===== src/rtl/pc_sequencer.sv =====
// rtl/pc_sequencer.sv - next-PC select, fetch enables and run/step/halt sequencing
module pc_sequencer #(
  parameter int len       = 32,
  parameter int CNT_W     = 32,
  parameter int DRAIN_CYC = 3
) (
  input  logic             i_clk,
  input  logic             i_rst,
  input  logic             i_start,
  input  logic             i_mode,
  input  logic             i_step,
  input  logic             i_stall,
  input  logic             i_branch_taken,
  input  logic [len-1:0]   i_branch_target,
  input  logic             i_jump,
  input  logic [len-1:0]   i_jump_target,
  input  logic             i_halt_instr,
  input  logic [len-1:0]   i_pc,
  output logic [len-1:0]   o_next_pc,
  output logic             o_pc_en,
  output logic             o_pipe_en,
  output logic             o_flush,
  output logic [2:0]       o_state,
  output logic             o_halted,
  output logic [CNT_W-1:0] o_cycle_count
);

  localparam int DW = (DRAIN_CYC < 2) ? 1 : $clog2(DRAIN_CYC + 1);

  typedef enum logic [2:0] {
    IDLE      = 3'd0,
    RUN       = 3'd1,
    STEP_WAIT = 3'd2,
    STEP_EXEC = 3'd3,
    DRAIN     = 3'd4,
    HALTED    = 3'd5
  } state_t;

  state_t        state;
  logic [DW-1:0] drain_cnt;
  logic          exec_state;
  logic          redirect;
  logic          halt_go;

  assign exec_state = (state == RUN) || (state == STEP_EXEC);
  assign redirect   = i_branch_taken | i_jump;
  // A halt under a taken branch is wrong-path; under a stall it is retried next cycle.
  assign halt_go    = exec_state & i_halt_instr & ~i_stall & ~i_branch_taken;
  assign o_state    = state;

  always_comb begin
    o_next_pc = i_pc + len'(4);
    if (i_branch_taken)  o_next_pc = i_branch_target;
    else if (i_jump)     o_next_pc = i_jump_target;
    else if (i_stall)    o_next_pc = i_pc;
  end

  always_comb begin
    o_pc_en   = 1'b0;
    o_pipe_en = 1'b0;
    o_flush   = 1'b0;
    case (state)
      RUN, STEP_EXEC: begin
        o_pipe_en = 1'b1;
        if (halt_go) begin
          o_flush = 1'b1;
        end else begin
          o_pc_en = redirect | ~i_stall;
          o_flush = redirect;
        end
      end
      DRAIN: begin
        o_pipe_en = 1'b1;
        o_flush   = 1'b1;
      end
      default: ;
    endcase
  end

  always_ff @(posedge i_clk or posedge i_rst) begin
    if (i_rst) begin
      state         <= IDLE;
      drain_cnt     <= '0;
      o_halted      <= 1'b0;
      o_cycle_count <= '0;
    end else begin
      if (o_pipe_en && (o_cycle_count != {CNT_W{1'b1}}))
        o_cycle_count <= o_cycle_count + CNT_W'(1);
      case (state)
        IDLE: begin
          if (i_start) state <= i_mode ? STEP_WAIT : RUN;
        end
        RUN: begin
          if (halt_go) begin
            state     <= DRAIN;
            drain_cnt <= DW'(DRAIN_CYC);
          end
        end
        STEP_WAIT: begin
          if (i_step) state <= STEP_EXEC;
        end
        STEP_EXEC: begin
          if (halt_go) begin
            state     <= DRAIN;
            drain_cnt <= DW'(DRAIN_CYC);
          end else begin
            state <= STEP_WAIT;
          end
        end
        DRAIN: begin
          if (drain_cnt <= DW'(1)) begin
            state     <= HALTED;
            drain_cnt <= '0;
            o_halted  <= 1'b1;
          end else begin
            drain_cnt <= drain_cnt - DW'(1);
          end
        end
        HALTED: ;
        default: state <= IDLE;
      endcase
    end
  end

endmodule

===== config.mk =====
export PLATFORM = asap7
export DESIGN_NAME = pc_sequencer
export DESIGN_NICKNAME = d
export VERILOG_FILES = /design/src/rtl/pc_sequencer.sv
export SDC_FILE = /design/constraint.sdc
export NUM_CORES = 1
export LEC_CHECK = 0
export BUFFER_PORTS_ARGS = -buffer_cell BUFx2_ASAP7_75t_R
export CORE_UTILIZATION = 53
export CORNER = TC
export CTS_CLUSTER_SIZE = 16
export DETAILED_ROUTE_END_ITERATION = 10
export MAX_ROUTING_LAYER = M5
export PLACE_DENSITY = 0.92
export RECOVER_POWER = 50
export SLEW_MARGIN = 10
export SYNTH_ARGS = -nofsm -noshare
export SYNTH_HDL_FRONTEND = slang
export SYNTH_SLANG_ARGS = --single-unit

===== constraint.sdc =====
# times in ps, capacitances in fF
create_clock -name i_clk -period 590 [get_ports i_clk]
set_input_delay 118 -clock i_clk [delete_from_list [all_inputs] [get_ports i_clk]]
set_output_delay 118 -clock i_clk [all_outputs]
set_load 2 [all_outputs]

==> impl_metrics.json, run 1 <==
{
  "status": "finished clean",
  "insertion_delay_ps": 55,
  "finalCriticalPeriod_ps": 529,
  "postCtsSetupRepairBufs": 0,
  "first_pass_iters": 4,
  "drtAntennaViolNets": 0,
  "postCtsHoldBufs": 0,
  "max_freq_mhz": 1890,
  "post-route-cell-area_sq_um": 65.6,
  "min_path_type": "reg2reg",
  "vdd_drop_max_v": 0.000878,
  "grt_overflow": 0,
  "core_area_sq_um": 90.3,
  "start_kind": "input pin",
  "required_ps": 472,
  "yosys-top-cells-area": "DFFASRHQNx1, XNOR2x2, OA21x2",
  "cts_buffer_depth": 2,
  "crit_arrival_ps": 411,
  "netlist.area_leader.share": 0.293,
  "setup_violations": 0,
  "hpwl_mm": 1.09,
  "route.detailed.drc": 0,
  "drt-total-wl_mm": 1.31,
  "final-hold-violation-count": 0,
  "synth_xor_area_frac": 0.165,
  "clkSlewWorstSetupHoldPaths_ps": 38,
  "synth-seq-cells": 38,
  "tns_ps": 0,
  "ys_warn_count": 1,
  "relSlewSlack": 0.467,
  "place_inst": 652,
  "syn_inst": 380,
  "path_max_fanout": 16,
  "nets": 694,
  "die-area_sq_um": 135,
  "cts_buffers": 5,
  "finalNonFillerCells": 660,
  "dpl_cell_area_sq_um": 64.8,
  "synth-simple-area-share": 0.259,
  "drt_iter0_drc": 84,
  "viasPerCell": 6.79,
  "row_count": 35,
  "grt_usage": 0.150,
  "avgSynthCellArea_sq_um": 0.129,
  "switching_share": 0.350,
  "initial_core_util": 0.544,
  "end_kind": "output pin",
  "whs_ps": 59.2,
  "diodes": 0,
  "fillers": 468,
  "worst_slew_pin_slew_ps": 171,
  "syn_area_sq_um": 49.1,
  "dieWidth_microns": 11.6,
  "power_frac_comb": 0.377,
  "worstSetupPathType": "in2out",
  "cts-root-buf": "BUFx2",
  "grt_max_degree": 39,
  "port_buffers": 175,
  "route.vias.total": 4479,
  "synth_seq_area_share": 0.293,
  "grt_pass1_wl_mm": 2.04,
  "cts.sinks": 38,
  "multi_input_area_sq_um": 31.2,
  "p_sw_uw": 51.0,
  "crit_chain": "BUFx2 -> INVx1 -> AND5x2 -> BUFx3 -> AND5x1 -> AND3x1 -> XOR2x2 -> AO222x2 -> BUFx2",
  "ys.flop_type": "DFFASRHQNx1",
  "cts_tree": "done",
  "cap_violations": 0,
  "crit_family": "simple AND/OR/NAND/NOR gates",
  "p_leak_uw": 0.0532,
  "grt_setup_unrepaired": "no",
  "max_stage_delay_ps": 54,
  "htreeDepth": 2,
  "yosysTopAreaCell": "DFFASRHQNx1",
  "cpMostUsedCell": "BUFx2",
  "cp_slowest_cell": "AND5x1",
  "ys_types": 35,
  "pin_count": 176,
  "final_max_slew_viol_count": 0,
  "skew_ps": 6.36,
  "synth_fa_ha_area_frac": 0,
  "power_density_nw_per_um2": 2220,
  "gp_congestion": 0.631,
  "drive_above_1_share": 0.536,
  "post-route-period-util": 0.897,
  "wl_per_cell_microns": 1.98,
  "area_growth_pct": 33.6,
  "async_reset_ff_frac": 1.00,
  "seq_area_sq_um": 14.4,
  "die_h_microns": 11.6,
  "synth-compound-area-share": 0.211,
  "path_buf_inv": 4,
  "pwr-share-clk": 0.329,
  "p_int_uw": 94.6,
  "synth_comb_area_leader": "simple AND/OR/NAND/NOR gates",
  "first_global_vias": 4253,
  "cts-resized-gates": 0,
  "seqPwrFrac": 0.294
}
-- per-layer routing --
metal | vias up | routed length [microns] | GRT usage
M1 | 1697 | - | -
M5 | 0 | 116 | 0.0631
M4 | 120 | 125 | 0.0234
M3 | 363 | 607 | 0.221
M7 | - | 0 | -
M6 | 0 | 0 | -
M2 | 2299 | 457 | 0.257
-- area by class of cell --
cell class | instances | area share
Clock buffer | 7 | 0.0113
Clock inverter | 1 | 0.00133
Inverter | 50 | 0.0336
Multi-Input combinational cell | 275 | 0.476
Sequential cell | 38 | 0.220
Tap cell | 70 | 0.0311
Tie cell | 38 | 0.0253
Timing Repair Buffer | 181 | 0.202
-- worst paths after layout --
path                                               start                             to  slack (ps)  depth (start not counted)
max                                              i_stall                  o_next_pc[31]          61                          9
min                        o_cycle_count[31]$_DFFE_PP0P_  o_cycle_count[31]$_DFFE_PP0P_          59                          1
max reg2reg                       o_state[1]$_DFFE_PP0P_  o_cycle_count[17]$_DFFE_PP0P_         229                          6
min reg2reg                o_cycle_count[31]$_DFFE_PP0P_  o_cycle_count[31]$_DFFE_PP0P_          59                          1
max in group asynchronous                          i_rst  o_cycle_count[19]$_DFFE_PP0P_         436                          3
min in group asynchronous                          i_rst   o_cycle_count[2]$_DFFE_PP0P_         110                          3
-- power groups by stage --
stage / combinational [uW] / clock, uW / sequential [uW]
3_5_place_dp: 54.6 / 0 / 44.5
5_1_grt: 57.1 / 50.5 / 42.8
2_1_floorplan: 30.9 / 0 / 44.5
6_report: 54.9 / 48.0 / 42.9
3_3_place_gp: 54.1 / 0 / 44.5
4_1_cts: 54.8 / 47.8 / 42.9
-- cell families (layout without fill, tap and decap cells) --
logic type / after synthesis / after routing
simple gates: 132 / 132
compound gates: 93 / 93
other cells: 1 / 38
xor+xnor: 50 / 50
flops: 38 / 38
buf+inv: 66 / 239
-- Yosys cell counts, types with 6 or more instances --
master	n
OR5x1	8
XNOR2x2	28
AO22x1	6
DFFASRHQNx1	38
AND4x1	10
AO21x1	22
NAND2x1	16
OR3x1	20
INVx1	48
OA211x2	7
AND2x2	18
OR2x2	13
OA22x2	7
XOR2x2	16
BUFx2	13
OA21x2	28
AOI21x1	7
AND3x1	30
OAI21x1	9
-- metrics by stage --
stage	utilization	setup slack, ps	power (uW)
2_1_floorplan	-	128	75.5
3_3_place_gp	0.718	66.9	98.6
3_5_place_dp	0.718	64.3	99.2
4_1_cts	0.727	63.3	145
5_1_grt	0.726	56.1	150
6_report	0.726	61.0	146
-- layout by cell type (no fill, tap or decap), types with 2 or more instances in the layout --
cell type,count
OA22x2,7
AO22x1,6
OR3x1,20
NOR2x1,4
BUFx3,4
OR2x2,13
AO21x1,22
XNOR2x1,5
AO33x2,2
AND2x2,18
NAND2x1,16
TIEHIx1,38
AOI21x1,7
XOR2x2,16
NOR3x1,3
OAI21x1,9
AND5x1,2
OR5x1,8
DFFASRHQNx1,38
AO222x2,3
OA21x2,28
AND4x1,10
XNOR2x2,28
OA211x2,7
AND5x2,2
AND3x1,30
BUFx2,182
OR4x1,5
INVx1,49
-- state kept, by name (all words and copies together) (netlist names) --
signal / flops
drain_cnt: 2
o_state: 3
o_cycle_count: 32
o_halted: 1
Note: power is estimated with default switching activity, not from simulation.
==> run 2: changes to the inputs <==
--- a/config.mk
+++ b/config.mk
@@ -8,10 +8,11 @@
 export BUFFER_PORTS_ARGS = -buffer_cell BUFx2_ASAP7_75t_R
 export CORE_UTILIZATION = 53
 export CORNER = TC
+export CTS_CLUSTER_DIAMETER = 20
 export CTS_CLUSTER_SIZE = 16
 export DETAILED_ROUTE_END_ITERATION = 10
 export MAX_ROUTING_LAYER = M5
-export PLACE_DENSITY = 0.92
+export PLACE_DENSITY = 0.88
 export RECOVER_POWER = 50
 export SLEW_MARGIN = 10
 export SYNTH_ARGS = -nofsm -noshare
==> run 2 against run 1 <==
Effect of this change:
- fmax is 2.3% higher
- combinational power barely moved
- critical path depth did not move
- non-clock buffer count is 1 higher
- register-to-register slack better by 5 ps
- via count grew 0.78%
- sequential share of layout area about the same
- global-route usage increased by 0.19 points
- hold slack worse by 1.5 ps
- cell count increased by 0.15%
- cell area fell by 0.13%
- die area stayed put
- critical path type unchanged
- largest cell class unchanged
- largest power group unchanged
==> impl_metrics.json, run 2 (synthesis results as in run 1) <==
{
  "seq_area_sq_um": 14.4,
  "pin_count": 176,
  "wl_per_cell_microns": 1.97,
  "min_path_type": "reg2reg",
  "finalNonFillerCells": 661,
  "port_buffers": 175,
  "largest-register": "o_cycle_count",
  "gp_congestion": 0.616,
  "final-hold-violation-count": 0,
  "final_max_slew_viol_count": 0,
  "drt-total-wl_mm": 1.30,
  "preCtsSetupSlack_ps": 76.9,
  "die-area_sq_um": 135,
  "wl_m4_microns": 139,
  "postCtsHoldBufs": 0,
  "final_common_cell": "BUFx2",
  "multi_input_area_sq_um": 31.2,
  "worst_slew_pin_slew_ps": 167,
  "cap_violations": 0,
  "tns_ps": 0,
  "skew_ps": 6.09,
  "drtAntennaViolNets": 0,
  "power_density_nw_per_um2": 2080,
  "cts_buffers": 5,
  "wl_m3_microns": 582,
  "cts.sinks": 38,
  "hpwl_mm": 1.08,
  "path_max_fanout": 15,
  "mostFrequentLayoutCells": "BUFx2, INVx1, DFFASRHQNx1, TIEHIx1, AND3x1",
  "worstSetupPathType": "in2out",
  "vdd_drop_max_v": 0.000980,
  "reg2reg_slack_ps": 234,
  "nets": 695,
  "grt_overflow": 0,
  "setup_violations": 0,
  "dieWidth_microns": 11.6,
  "end_kind": "output pin",
  "wirelength_m2_microns": 458,
  "largest_reg_flops": 32,
  "min_from": "o_cycle_count[31]$_DFFE_PP0P_",
  "route.detailed.drc": 0,
  "place_inst": 653,
  "row_count": 35,
  "fin_ws_ps": 73.1,
  "ff2ff_path_depth": 6,
  "first_pass_iters": 6,
  "power_uw": 136,
  "initial_core_util": 0.544,
  "reg2reg_from": "o_cycle_count[21]$_DFFE_PP0P_",
  "drive_above_1_share": 0.538,
  "drt_iter0_drc": 98,
  "relSlewSlack": 0.477,
  "core_area_sq_um": 90.3,
  "grt_setup_unrepaired": "no",
  "route.vias.total": 4514,
  "hold_depth": 1,
  "clkSlewWorstSetupHoldPaths_ps": 39,
  "cts_tree": "done",
  "htreeDepth": 2,
  "reg2reg_to": "o_cycle_count[17]$_DFFE_PP0P_",
  "p_leak_uw": 0.0532,
  "start_kind": "input pin",
  "finalCriticalPeriod_ps": 517,
  "crit_start": "i_stall",
  "grt_usage": 0.151,
  "cts_buffer_depth": 2,
  "viasPerCell": 6.83,
  "whs_ps": 57.7,
  "die_h_microns": 11.6,
  "cts-root-buf": "BUFx2",
  "fillers": 526,
  "insertion_delay_ps": 56,
  "cts-resized-gates": 0,
  "grt_max_degree": 32,
  "max_freq_mhz": 1930,
  "required_ps": 472,
  "postCtsSetupRepairBufs": 0,
  "post-route-period-util": 0.876,
  "area_growth_pct": 33.4,
  "status": "finished clean",
  "crit_arrival_ps": 399,
  "grt_pass1_wl_mm": 2.06,
  "diodes": 0,
  "worst_hold_path.endpoint": "o_cycle_count[31]$_DFFE_PP0P_",
  "first_global_vias": 4372
}
[run 2: cell types whose count changed in the layout (fill, tap and decap cells not counted)]
cell | before | now
INVx5 | 0 | 1
INVx3 | 0 | 2
INVx1 | 49 | 48
BUFx8 | 1 | 0
BUFx10 | 1 | 0
BUFx3 | 4 | 5
[run 2: how the worst max path moves through the flow]
stage               endpoint  cells after the start
2_1_floorplan  o_next_pc[30]                      7
3_3_place_gp   o_next_pc[29]                      9
3_5_place_dp   o_next_pc[29]                      9
4_1_cts        o_next_pc[29]                      9
5_1_grt        o_next_pc[29]                      9
6_report       o_next_pc[29]                      9
[run 2: critical path: stages]
cell	delay, ps
BUFx2	19
INVx1	23
AND5x2	41
BUFx3	34
AND3x1	37
AND5x1	47
XOR2x1	13
AO222x2	42
BUFx2	23
[run 2: per-stage QoR]
stage	util	cell area (sq um)
2_1_floorplan	-	50.7
5_1_grt	0.725	65.5
4_1_cts	0.725	65.5
3_5_place_dp	0.719	64.9
3_3_place_gp	0.719	64.9
6_report	0.725	65.5
[run 2: per-layer routing]
| metal | track usage | share of wire | up-vias |
|---|---|---|---|
| M1 | - | - | 1697 |
| M2 | 0.264 | 0.35 | 2313 |
| M3 | 0.224 | 0.45 | 383 |
| M4 | 0.0266 | 0.11 | 121 |
| M5 | 0.0579 | 0.092 | 0 |
| M6 | - | 0 | 0 |
| M7 | - | 0 | - |
[run 2: power breakdown]
part	switching, uW	leakage [uW]	internal, uW	total [uW]
sequential	0	0.00558	42.8	42.8
clock	27.5	0.000622	11.1	38.7
combinational	25.2	0.0470	29.6	54.8
total	52.7	0.0532	83.5	136
[run 2: layout make-up]
cell class | instances | share of cell area
clock buffer | 5 | 0.00557
timing repair buffer | 182 | 0.204
inverter | 50 | 0.0343
tie | 38 | 0.0254
tap | 70 | 0.0312
sequential | 38 | 0.220
clock inverter | 3 | 0.00378
multi-input combinational | 275 | 0.476
==> run 3: changes to the inputs <==
--- a/config.mk
+++ b/config.mk
@@ -5,14 +5,15 @@
 export SDC_FILE = /design/constraint.sdc
 export NUM_CORES = 1
 export LEC_CHECK = 0
+export ABC_AREA = 1
 export BUFFER_PORTS_ARGS = -buffer_cell BUFx2_ASAP7_75t_R
-export CORE_UTILIZATION = 53
+export CORE_UTILIZATION = 58
 export CORNER = TC
 export CTS_CLUSTER_DIAMETER = 20
 export CTS_CLUSTER_SIZE = 16
 export DETAILED_ROUTE_END_ITERATION = 10
 export MAX_ROUTING_LAYER = M5
-export PLACE_DENSITY = 0.88
+export PLACE_DENSITY = 0.89
 export RECOVER_POWER = 50
 export SLEW_MARGIN = 10
 export SYNTH_ARGS = -nofsm -noshare
==> run 3 against run 2 <==
Effect of this change:
- flip-flop and latch count did not move
- fmax rose by 3.3%
- setup slack improved by 17 ps
- hold slack improved by 9.1 ps
- sequential power rose by 79%
- power rose by 140%
- register-to-register slack got worse by 56 ps
- clock power rose by 27%
- wire length rose by 26%
- critical path depth rose by 1
- highest routed layer unchanged
==> impl_metrics.json, run 3 <==
{
  "status": "finished clean",
  "area_growth_pct": 21.8,
  "grt_max_degree": 39,
  "first_pass_iters": 3,
  "pin_count": 176,
  "place_inst": 866,
  "hold_depth": 2,
  "diodes": 0,
  "first_global_vias": 5894,
  "synth_seq_area_share": 0.208,
  "dieWidth_microns": 12.9,
  "htreeDepth": 2,
  "row_count": 40,
  "cts_buffer_depth": 2,
  "path_max_fanout": 9,
  "fillers": 626,
  "drive_above_1_share": 0.332,
  "worst_slew_pin_slew_ps": 172,
  "drt-total-wl_mm": 1.64,
  "ff2ff_path_depth": 10,
  "grt_usage": 0.158,
  "largest-register": "o_cycle_count",
  "route.vias.total": 5925,
  "grt_overflow": 0,
  "reg2reg_to": "o_cycle_count[22]$_DFFE_PP0P_",
  "post-route-period-util": 0.848,
  "finalNonFillerCells": 874,
  "end_kind": "output pin",
  "clkSlewWorstSetupHoldPaths_ps": 24,
  "largest_reg_flops": 32,
  "grt_pass1_wl_mm": 2.70,
  "final_max_slew_viol_count": 0,
  "cts.sinks": 38,
  "insertion_delay_ps": 56,
  "ys_types": 38,
  "postCtsHoldBufs": 0,
  "grt_setup_unrepaired": "no",
  "crit_arrival_ps": 382,
  "ys_warn_count": 1,
  "hpwl_mm": 1.38,
  "yosysTopAreaCell": "DFFASRHQNx1",
  "die-area_sq_um": 167,
  "relSlewSlack": 0.463,
  "reg2reg_slack_ps": 178,
  "cts_tree": "done",
  "mostFrequentLayoutCells": "BUFx2, OAI21x1, INVx1",
  "cts_buffers": 5,
  "cts-resized-gates": 0,
  "finalCriticalPeriod_ps": 500,
  "nets": 898,
  "initial_core_util": 0.589,
  "setup_violations": 0,
  "max_freq_mhz": 2000,
  "syn_area_sq_um": 69.4,
  "whs_ps": 66.8,
  "gp_congestion": 0.644,
  "wl_per_cell_microns": 1.87,
  "yosys-top-cells-area": "DFFASRHQNx1, OAI21x1, NAND2x1",
  "synth_common_cells": "OAI21x1, INVx1, NAND2x1, NOR2x1, DFFASRHQNx1",
  "synth-seq-cells": 38,
  "tns_ps": 0,
  "cap_violations": 0,
  "port_buffers": 175,
  "async_reset_ff_frac": 1.00,
  "min_path_type": "reg2reg",
  "avgSynthCellArea_sq_um": 0.117,
  "ys.flop_type": "DFFASRHQNx1",
  "drtAntennaViolNets": 0,
  "netlist.area_leader.share": 0.208,
  "skew_ps": 3.92,
  "reg2reg_from": "o_cycle_count[0]$_DFFE_PP0P_",
  "min_from": "o_halted$_DFFE_PP0P_",
  "yosysMostFrequentCell": "OAI21x1",
  "worst_hold_path.endpoint": "o_halted$_DFFE_PP0P_",
  "route.detailed.drc": 0,
  "core_area_sq_um": 118,
  "vdd_drop_max_v": 0.00372,
  "required_ps": 472,
  "drt_iter0_drc": 132,
  "cts-root-buf": "BUFx4",
  "syn_inst": 594,
  "postCtsSetupRepairBufs": 0,
  "worstSetupPathType": "in2out",
  "final_common_cell": "BUFx2",
  "power_density_nw_per_um2": 3830,
  "start_kind": "input pin",
  "viasPerCell": 6.78,
  "die_h_microns": 12.9,
  "final-hold-violation-count": 0,
  "p_leak_uw": 0.0631
}
## run 3: cell types whose count changed in the layout (fill, tap and decap cells not counted), moves of 22 or more
| cell | before | now |
|---|---|---|
| OAI21x1 | 9 | 107 |
| NAND2x1 | 16 | 68 |
| NOR2x1 | 4 | 51 |
| INVx1 | 48 | 89 |
| XNOR2x2 | 28 | 1 |
| NAND3x1 | 0 | 23 |
| OA21x2 | 28 | 6 |
## run 3: cell type report
cell class	count	area, sq um	share of cell area
multi-input cells	438	47.9	0.567
flip-flops and latches	38	14.4	0.170
repair buffers	181	13.3	0.157
inverters	91	4.05	0.0480
well taps	80	2.33	0.0276
tie cells	38	1.66	0.0197
clock buffers	6	0.685	0.00811
clock inverters	2	0.146	0.00173
## run 3: critical path: stages
cell     delay [ps]
BUFx2            32
NOR2x1           31
NAND2x1          26
NOR2x1           31
AND3x1           46
NAND2x1          18
AND2x2           24
OAI21x1          14
OAI21x1          12
BUFx2            26
## run 3: how the worst max path moves through the flow
stage	to	start	cells after the start	slack, ps
6_report	o_next_pc[17]	i_stall	10	90
3_5_place_dp	o_next_pc[17]	i_stall	10	95
4_1_cts	o_next_pc[17]	i_stall	10	94
3_3_place_gp	o_next_pc[17]	i_stall	10	102
2_1_floorplan	o_next_pc[17]	i_stall	9	144
5_1_grt	o_next_pc[17]	i_stall	10	84
## run 3: kinds of logic after synthesis
logic type,share of synthesized area
other,0.000631
XOR/XNOR,0.0763
AND/OR/NAND/NOR,0.322
buffers and inverters,0.101
flip-flops,0.208
AO/OA/AOI/OAI,0.293
## run 3: stage by stage
step                      area (sq um)  total power [uW]  setup slack (ps)  utilization
after global placement            83.8               273               102        0.712
final                             84.5               324              89.7        0.717
after floorplan                   71.0               246               144            -
after global routing              84.5               336              84.4        0.717
after CTS                         84.7               325              93.5        0.719
after detailed placement          83.8               277              94.6        0.712
## run 3: routing by layer
layer / up-vias / part of all wire / GRT usage / routed length (microns)
M1: 2306 / - / - / -
M2: 3057 / 0.33 / 0.263 / 535
M4: 100 / 0.13 / 0.0467 / 215
M6: 0 / 0 / - / 0
M7: - / 0 / - / 0
M5: 0 / 0.054 / 0.0405 / 89
M3: 462 / 0.49 / 0.245 / 796
## run 3: power breakdown
group	internal, uW	total, uW	switching [uW]
Sequential	63.2	76.4	13.2
Combinational	74.3	198	124
Clock	22.4	49.2	26.8
